<file path="src/rtl/playout_pkg.sv">
// Shared types and constants for the FIFO-to-DAC playout sequencer.
package playout_pkg;

  localparam int DEFAULT_DW = 8;
  localparam int DEFAULT_CW = 8;

  // Shortest strobe-to-strobe spacing: one READ, one LOAD and one HOLD cycle.
  localparam int MIN_PERIOD = 3;

  typedef enum logic [2:0] {
    ST_IDLE,
    ST_WAIT_FULL,
    ST_READ,
    ST_LOAD,
    ST_HOLD,
    ST_DONE
  } playout_state_t;

endpackage

</file>
<file path="src/rtl/fifo_playout_ctrl_rate_timer.sv">
// Loadable saturating down-counter pacing the DAC strobes.
module rate_timer #(
  parameter int CW = 8
) (
  input  logic          clk,
  input  logic          reset,
  input  logic          load,
  input  logic [CW-1:0] load_value,
  output logic [CW-1:0] value,
  output logic          zero
);

  always_ff @(posedge clk or posedge reset) begin
    if (reset) begin
      value <= '0;
    end else if (load) begin
      value <= load_value;
    end else if (value != '0) begin
      value <= value - CW'(1);
    end
  end

  assign zero = (value == '0);

endmodule

</file>
<file path="src/rtl/fifo_playout_ctrl.sv">
// Drains the sample FIFO into the DAC datapath, one strobe per rate period.
//   state     | meaning
//   IDLE      | waiting for start
//   WAIT_FULL | playout armed, FIFO not yet full
//   READ      | FIFO read strobe issued (or underrun detected)
//   LOAD      | FIFO data captured into dac_data
//   HOLD      | pacing until the rate timer expires
//   DONE      | one-cycle done pulse, then back to IDLE
module fifo_playout_ctrl
  import playout_pkg::*;
#(
  parameter int DW = DEFAULT_DW,
  parameter int CW = DEFAULT_CW
) (
  input  logic          clk,
  input  logic          reset,
  input  logic          start,
  input  logic          abort,
  input  logic [CW-1:0] rate_div,
  input  logic [CW-1:0] length,
  input  logic          fifo_full,
  input  logic          fifo_read_complete,
  input  logic [DW-1:0] fifo_data,
  output logic          fifo_rd_en,
  output logic [DW-1:0] dac_data,
  output logic          dac_valid,
  output logic          busy,
  output logic          done,
  output logic          underrun,
  output logic [CW-1:0] sample_cnt
);

  playout_state_t state, next_state;

  logic [CW-1:0] rate_q;
  logic [CW-1:0] len_q;

  logic          tmr_load;
  logic [CW-1:0] tmr_load_value;
  logic [CW-1:0] tmr_value;
  logic          tmr_zero;

  logic accept_start;
  logic take_sample;
  logic last_sample;
  logic set_underrun;

  // Between samples the READ and LOAD cycles are part of the period.
  function automatic logic [CW-1:0] period_load(input logic [CW-1:0] r);
    if (r >= CW'(MIN_PERIOD - 1)) return r - CW'(1);
    return '0;
  endfunction

  // After the last sample the full period is counted from the strobe.
  function automatic logic [CW-1:0] tail_load(input logic [CW-1:0] r);
    if (r >= CW'(MIN_PERIOD - 1)) return r;
    return '0;
  endfunction

  assign accept_start = (state == ST_IDLE) && start;
  assign take_sample  = (state == ST_LOAD) && !abort && (sample_cnt != len_q);
  assign last_sample  = (sample_cnt + CW'(1)) == len_q;
  // fifo_rd_en low in READ means the FIFO was already exhausted on entry.
  assign set_underrun = (state == ST_READ) && !fifo_rd_en && !abort;

  always_comb begin
    next_state = state;
    case (state)
      ST_IDLE: begin
        if (start) begin
          if (length == '0)   next_state = ST_HOLD;
          else if (fifo_full) next_state = ST_READ;
          else                next_state = ST_WAIT_FULL;
        end
      end
      ST_WAIT_FULL: begin
        if (abort)          next_state = ST_DONE;
        else if (fifo_full) next_state = ST_READ;
      end
      ST_READ: begin
        if (abort || !fifo_rd_en) next_state = ST_DONE;
        else                      next_state = ST_LOAD;
      end
      ST_LOAD: begin
        if (abort) next_state = ST_DONE;
        else       next_state = ST_HOLD;
      end
      ST_HOLD: begin
        if (abort)                  next_state = ST_DONE;
        else if (tmr_zero)          next_state = (sample_cnt == len_q) ? ST_DONE : ST_READ;
      end
      ST_DONE: next_state = ST_IDLE;
      default: next_state = ST_IDLE;
    endcase
  end

  always_comb begin
    tmr_load       = 1'b0;
    tmr_load_value = '0;
    if (accept_start && (length == '0)) begin
      tmr_load = 1'b1;
    end else if (state == ST_READ) begin
      tmr_load       = 1'b1;
      tmr_load_value = period_load(rate_q);
    end else if (take_sample && last_sample) begin
      tmr_load       = 1'b1;
      tmr_load_value = tail_load(rate_q);
    end
  end

  rate_timer #(.CW(CW)) u_rate_timer (
    .clk        (clk),
    .reset      (reset),
    .load       (tmr_load),
    .load_value (tmr_load_value),
    .value      (tmr_value),
    .zero       (tmr_zero)
  );

  always_ff @(posedge clk or posedge reset) begin
    if (reset) begin
      state      <= ST_IDLE;
      rate_q     <= '0;
      len_q      <= '0;
      fifo_rd_en <= 1'b0;
      dac_data   <= '0;
      dac_valid  <= 1'b0;
      busy       <= 1'b0;
      done       <= 1'b0;
      underrun   <= 1'b0;
      sample_cnt <= '0;
    end else begin
      state      <= next_state;
      fifo_rd_en <= (next_state == ST_READ) && !fifo_read_complete;
      dac_valid  <= take_sample;
      busy       <= (next_state != ST_IDLE);
      done       <= (next_state == ST_DONE);
      if (accept_start) begin
        rate_q     <= rate_div;
        len_q      <= length;
        sample_cnt <= '0;
        underrun   <= 1'b0;
      end else begin
        if (take_sample) begin
          dac_data   <= fifo_data;
          sample_cnt <= sample_cnt + CW'(1);
        end
        if (set_underrun) underrun <= 1'b1;
      end
    end
  end

endmodule

</file>
<file path="config.mk">
export PLATFORM = ihp-sg13g2
export DESIGN_NAME = fifo_playout_ctrl
export DESIGN_NICKNAME = d
export VERILOG_FILES = /design/src/rtl/playout_pkg.sv /design/src/rtl/fifo_playout_ctrl_rate_timer.sv /design/src/rtl/fifo_playout_ctrl.sv
export SDC_FILE = /design/constraint.sdc
export NUM_CORES = 1
export LEC_CHECK = 0
export BUFFER_PORTS_ARGS = -buffer_cell sg13g2_buf_2
export CORE_MARGIN = 17
export CORE_UTILIZATION = 25
export CTS_CLUSTER_DIAMETER = 40
export DETAILED_ROUTE_END_ITERATION = 8
export PLACE_DENSITY = 0.51
export SYNTH_ARGS = -nofsm -noshare
export SYNTH_HDL_FRONTEND = slang
export SYNTH_SLANG_ARGS = --single-unit
</file>
<file path="constraint.sdc">
create_clock -name clk -period 1.65 [get_ports clk]
set_input_delay 0.33 -clock clk [delete_from_list [all_inputs] [get_ports clk]]
set_output_delay 0.33 -clock clk [all_outputs]
set_load 0.005 [all_outputs]
</file>
==> results by group, run 1 <==
Worst setup path
  • CP Class: reg -> reg
  • Most used cell, CP: buf_1
  • CP Capture Type: flop
  • Buffers & Inverters on Critical Path: 3
  • Worst EP required: 1.76 ns
  • R2R Path End: dac_data[1]$_DFFE_PP0P_
  • Cell Chain, Critical Path: buf_1, xor2_1, nor4_1, a21oi_2, buf_1, buf_1, mux2_1
  • Crit path arrival time: 1.60 ns
  • CP max FO: 8
  • Worst Reg-to-Reg Cells: 7
  • R2R Setup Slk: roughly 0.16 ns
  • Delay-heaviest family, CP: buffers and inverters
  • Worst R2R Start: sample_cnt[0]$_DFFE_PP0P_
  • CP max stage cell: dfrbpq_1
  • CP peak stage delay: ~0.24 ns
  • Critical Path Start Type: flop

GRT
  • Metal2 usage in global routing: around a tenth
  • First-pass GRT wire length: 14,380 µm
  • Overall Global Routing Usage: around 4.4%
  • Vias in the first global route: between 2,000 and 2,500
  • Largest net degree at the start of global routing: 9
  • Most used routing layer: Metal2
  • Metal3 global-route usage: about 7.5%
  • Antenna violations before repair: 0
  • Metal4 usage: 0%
  • Global route overflow: 0

STA
  • Fin crit share: between 90% and 100%
  • Final setup vio count: 0
  • F_max: ~670 MHz
  • Pins Over Slew Limit: 0
  • Worst slew margin: between 80 and 90%
  • Min cycle time layout: around 1.5 ns
  • WHS: 0.2128 ns
  • RSZ-0062 raised after global routing: false
  • Actual slew at the worst max-slew pin: 0.3814 ns
  • Max-fanout violation count: 0
  • Final-report hold violation count: 0
  • Final setup margin: 0.1573 ns
  • Total Neg Setup Slack: 0 ns
  • Clock Skews: about 0.0036 ns

Yosys
  • Post-Syn Instances: ~260
  • Post-synthesis register bit count: 48
  • Synth area leaders: dfrbpq_1 (50%), mux2_1 (10%), xor2_1 (4.6%)
  • Synth warn: 1
  • Cell with the most instances after synthesis: dfrbpq_1
  • Cell area after synthesis: 4699 µm²
  • Post-synth cell types: 31
  • Cell type with the largest total area after synthesis: dfrbpq_1
  • Synthesized area per cell: 18.36 µm²
  • Primary FF master, synth: dfrbpq_1
  • Synth cell count leaders: dfrbpq_1 (48), mux2_1 (26), nor2_1 (23), xor2_1 (15), nor3_1 (13)
  • Post-synthesis sequential area ratio: about half
  • Net Count, Synth: around 290
  • Area fraction of the dominant cell type after synthesis: 50.04%

Clock tree
  • CTS H-tree lvls: 3
  • Worst-Skew Late Latency: approximately 0.23 ns
  • CTS Buffer Depth: 2
  • CTS clk-pin slew, worst paths: ~0.050 ns
  • CTS tree: done
  • Post-cts hold buffer count: 0
  • CTS Root Cell: buf_4
  • Clk sinks: 48
  • CTS buffer count: 9

Pwr
  • Switching pwr: between 1 and 1.5 mW
  • Switching part of the total power: roughly a quarter
  • Clk network pwr share: between 10 and 15%
  • Sequential power share: roughly three fifths
  • VDD IR max: 4791 µV
  • Internal power: approximately 3.1 mW
  • P_leak: 818.3 nW
  • Comb power frac: between 20% and 30%
  • Power density over the cells: ~760 nW/µm²

Hold path
  • Hold Path Sink: fifo_rd_en$_DFF_PP0_
  • HP Start: fifo_read_complete
  • Hold/Removal Path Class: in -> reg
  • Worst hold stages: 2

Floorplan
  • Tap cell count: 0
  • Initial Util: 25.96%
  • IO Count: 51
  • Num rows: 35
  • Die Span Y: roughly 170 µm
  • Area of the core: about 18,000 µm²
  • Full die area: approximately 30,000 µm²
  • Die Width: approximately 170 µm

Final layout
  • Ant diodes: 0
  • Area Growth Syn to Fin: 14.36%
  • Fin util: just under 30%
  • Share of cells above drive strength 1: between 20% and 30%
  • NumNets Final: around 370
  • Fillers: 1,216

Routing
  • Vias: just under 2,000
  • Metal4 wire length: ~130 µm
  • Drt drc: 0
  • Via density: approximately 6.0
  • Metal2 Wirelength: 4702 µm
  • 1st-pass router iterations: 4
  • WL Metal3: around 4300 µm
  • Remaining antenna violation count: 0
  • Detailed router's first-iteration violation count: 74
  • Wirelength per Cell: between 20 and 30 µm
  • Final wirelength: around 9200 µm

Place
  • Dpl ws: around 0.066 ns
  • GP Congestion: between 0.4 and 0.5
  • PortBufs: 50
  • DP Wirelength: around 7300 µm

Flow run
  • Max_cap viols: 0

Outcome
  • Status: completed
-- stage by stage --
stage          area (µm²)  instances  power [mW]
2_1_floorplan        4699        256       3.299
3_3_place_gp         5215        322       3.673
3_5_place_dp         5215        322       3.676
4_1_cts              5345        331       4.144
5_1_grt              5374        333       4.363
6_report             5374        333       4.093
-- power by group through the flow --
stage | logic (mW) | registers, mW | clock network, mW
finish | 1.16 | 2.48 | 0.455
global placement | 1.17 | 2.50 | 0
detailed placement | 1.18 | 2.50 | 0
CTS | 1.18 | 2.48 | 0.481
floorplan | 0.878 | 2.42 | 0
global route | 1.30 | 2.53 | 0.530
-- cells in the final DEF, fill, tap and decap left out --
cell      instances
or3_1             6
nor4_1            8
or2_1             1
nor2b_1          10
dfrbpq_1         47
mux2_1           26
nor3_1           12
and2_1            9
nand4_1           2
buf_4             9
a22oi_1           6
o21ai_1          12
and4_1            1
nor2_1           23
a21oi_2           1
inv_1            10
buf_1            22
a221oi_1          4
nand3_1           6
nand2b_1          7
nand3b_1          3
a21o_1            6
xnor2_1          10
buf_2            54
nand2_1          11
a21oi_1           6
or4_1             2
nand2b_2          1
dfrbpq_2          1
nor3_2            1
nor4_2            1
xor2_1           15
-- cells by family after synthesis --
| family | count (synthesis) | synth area share, % |
|---|---|---|
| and+or+nand+nor | 104 | 20.58 |
| DFF | 48 | 50.04 |
| AOI/OAI and AO/OA | 35 | 8.026 |
| muxes | 26 | 10.04 |
| xor gates and xnor gates | 25 | 7.722 |
| buffers and inverters | 18 | 3.591 |
-- flip-flops by register name, indices dropped and copies added (netlist names), 3 cells and up --
signal and count:
dac_data 8, len_q 8, rate_q 8, sample_cnt 8, state 3, u_rate_timer.value 8
-- cell type report --
class	count	area (µm²)	share of cell area [%]
clock buffer	9	130.6	2.431
inverter	10	54.43	1.013
multi-input combinational	190	2186	40.68
sequential	48	2353	43.79
timing repair buffer	76	649.6	12.09
-- worst max path at each step --
stage / startpoint / endpoint / slack [ns] / cells after the start
after floorplan: sample_cnt[2]$_DFFE_PP0P_ / u_rate_timer.value[2]$_DFFE_PP0P_ / 0.15 / 8
after global placement: sample_cnt[1]$_DFFE_PP0P_ / u_rate_timer.value[2]$_DFFE_PP0P_ / 0.08 / 7
after detailed placement: sample_cnt[1]$_DFFE_PP0P_ / u_rate_timer.value[1]$_DFFE_PP0P_ / 0.07 / 8
after CTS: sample_cnt[1]$_DFFE_PP0P_ / u_rate_timer.value[6]$_DFFE_PP0P_ / 0.03 / 8
after global routing: sample_cnt[0]$_DFFE_PP0P_ / dac_data[0]$_DFFE_PP0P_ / 0.009 / 7
final: sample_cnt[0]$_DFFE_PP0P_ / dac_data[1]$_DFFE_PP0P_ / 0.16 / 7
-- repair_timing --
item,in CTS,in global routing
setup buffers,0,2
resized for setup,0,4
endpoints found under the setup margin,0,8
-- routing by layer --
metal | vias up | share of wire (%)
Metal1 | 1090 | -
Metal2 | 876 | 51
Metal3 | 21 | 47
Metal4 | 0 | 1.5
Metal5 | - | 0
Note: power is estimated with default switching activity, not from simulation.
==> inputs of run 2 (changes only) <==
Settings changed: BUFFER_PORTS_ARGS -buffer_cell sg13g2_buf_2 to -buffer_cell sg13g2_buf_4, RECOVER_POWER from default to 100.
==> run 2 against run 1 <==
Routed wire length down 2.3%. Clock-buffer cell count unchanged. Fmax down 1.7%. Non-clock buffer count down 4. Sequential cell count unchanged. Power up 0.95%. Critical path depth up 1. Combinational power up 4%. Worst setup slack worse by 0.027 ns. Critical path type unchanged. Highest routed layer unchanged.
==> results by group, run 2 (synthesis results as in run 1) <==
Outcome
  • Status: completed

Worst setup path
  • Cell Chain, Critical Path: nand4_1, nor3_1, xor2_1, nand2b_2, nor4_2, buf_1, nor2_1, a221oi_1
  • CP max FO: 7 (-1)
  • CP max stage cell: dfrbpq_1
  • CP Capture Type: flop
  • Worst EP required: 1.74 ns (-0.02 ns)
  • Buffers & Inverters on Critical Path: 1 (-2)
  • Delay-heaviest family, CP: simple AND/OR/NAND/NOR gates
  • CP peak stage delay: 0.25 ns (about the same)
  • Crit path arrival time: 1.61 ns (about the same)
  • CP Class: reg -> reg
  • Critical Path Start Type: flop

STA
  • Fin crit share: 92.08% (+1.6 points)
  • Pins Over Slew Limit: 0 (unchanged)
  • Final setup vio count: 0 (unchanged)
  • Max-fanout violation count: 0 (unchanged)
  • WHS: 0.2213 ns (+0.008451 ns)
  • Total Neg Setup Slack: 0 ns (unchanged)
  • Worst slew margin: 88.10% (+3.3 points)
  • Clock Skews: 0.008320 ns (+0.004704 ns)
  • Final-report hold violation count: 0 (unchanged)
  • Actual slew at the worst max-slew pin: 0.2983 ns (-0.08307 ns)
  • F_max: 658.2 MHz (-1.7%)
  • Min cycle time layout: 1.519 ns (+0.02655 ns)

GRT
  • Overall Global Routing Usage: 4.285% (-0.13 points)
  • Global route overflow: 0 (unchanged)
  • Vias in the first global route: 2,103 (-2.0%)
  • Largest net degree at the start of global routing: 9 (unchanged)
  • First-pass GRT wire length: 13,870 µm (-3.6%)
  • Antenna violations before repair: 0 (unchanged)

Clock tree
  • CTS buffer count: 9 (unchanged)
  • CTS Buffer Depth: 2 (unchanged)
  • CTS H-tree lvls: 3 (unchanged)
  • CTS clk-pin slew, worst paths: 0.05 ns (about the same)
  • CTS Root Cell: buf_4
  • CTS tree: done
  • Clk sinks: 48 (unchanged)
  • Worst-Skew Late Latency: 0.24 ns (about the same)

Routing
  • Remaining antenna violation count: 0 (unchanged)
  • Detailed router's first-iteration violation count: 96 (+30%)
  • Wirelength per Cell: 27.20 µm (-1.1%)
  • Via density: 6.064 (+1.6%)
  • Vias: 1,995 (+0.40%)
  • Final wirelength: 8949 µm (-2.3%)
  • Drt drc: 0 (unchanged)
  • 1st-pass router iterations: 5 (+1)

Place
  • GP Congestion: 0.4856 (-1.8%)
  • DP Wirelength: 7135 µm (-2.0%)
  • PortBufs: 50 (unchanged)
  • Placed cell areas: 5467 µm² (+4.8%)

Floorplan
  • IO Count: 51 (unchanged)
  • Area of the core: 18,100 µm² (unchanged)
  • Full die area: 29,280 µm² (unchanged)
  • Tap cell count: 0 (unchanged)
  • Die Span Y: 171.1 µm (unchanged)
  • Num rows: 35 (unchanged)
  • Die Width: 171.1 µm (unchanged)
  • Initial Util: 25.96% (unchanged)

Final layout
  • Fin area: 5601 µm² (+4.2%)
  • Most frequent cells in the layout: dfrbpq_1 (48), buf_4 (37), mux2_1 (26)
  • NumNets Final: 361 (-1.1%)
  • Ant diodes: 0 (unchanged)
  • Share of cells above drive strength 1: 12.16% (-8.3 points)
  • Area Growth Syn to Fin: 19.19%
  • Most common cell after layout, fill and taps aside: dfrbpq_1
  • Fin util: 30.95% (+1.3 points)

Pwr
  • P_leak: 804.8 nW (-1.7%)
  • VDD IR max: 13,000 µV (+170%)
  • Power density over the cells: 737.7 nW/µm² (-3.1%)

Hold path
  • Hold/Removal Path Class: in -> reg

Flow run
  • Max_cap viols: 0 (unchanged)
run 2: per-layer routing:
metal	wire length (µm)	GRT usage, %
Metal5	0	0
Metal4	199	0.1390
Metal3	4081	6.999
Metal2	4667	10.38
run 2: final cells by class:
type                            count  area [µm²]
Clock buffer                        9       130.6
Fill cell                        1205       12500
Inverter                           10       54.43
Multi-Input combinational cell    190        2179
Sequential cell                    48        2351
Timing Repair Buffer               72       885.4
run 2: worst register-to-register path, stage by stage, from the launching register on:
cell and delay (ns):
dfrbpq_1 0.25, nand4_1 0.19, nor3_1 0.16, xor2_1 0.15, nand2b_2 0.06, nor4_2 0.20, buf_1 0.20, nor2_1 0.07
a221oi_1 0.09
run 2: timing repair:
action,in CTS,in global routing
endpoints found under the setup margin,0,6
gates resized for setup,0,0
hold buffers,0,0
setup buffers,0,1
run 2: through the flow:
step | std cells | setup slack [ns] | power (mW)
floorplan | 256 | 0.1505 | 3.299
global placement | 319 | 0.1390 | 3.739
detailed placement | 319 | 0.08342 | 3.745
CTS | 328 | 0.08136 | 4.207
global route | 329 | -0.01526 | 4.380
finish | 329 | 0.1307 | 4.132
run 2: final timing paths:
kind | from | end | slack (ns) | depth (start not counted)
worst max-delay path | sample_cnt[1]$_DFFE_PP0P_ | u_rate_timer.value[6]$_DFFE_PP0P_ | 0.13 | 8
worst min-delay path | fifo_read_complete | fifo_rd_en$_DFF_PP0_ | 0.22 | 2
worst max register to register | sample_cnt[1]$_DFFE_PP0P_ | u_rate_timer.value[6]$_DFFE_PP0P_ | 0.13 | 8
worst min register to register | underrun$_DFFE_PP0P_ | underrun$_DFFE_PP0P_ | 0.29 | 2
max in group asynchronous | reset | len_q[6]$_DFFE_PP0P_ | 0.59 | 4
min in group asynchronous | reset | dac_data[4]$_DFFE_PP0P_ | 0.51 | 2
run 2: power breakdown:
| part | switching (mW) | internal [mW] | total, mW |
|---|---|---|---|
| combinational | 0.503 | 0.709 | 1.21 |
| sequential | 0.255 | 2.20 | 2.46 |
| clock | 0.259 | 0.201 | 0.460 |
| total | 1.02 | 3.11 | 4.13 |
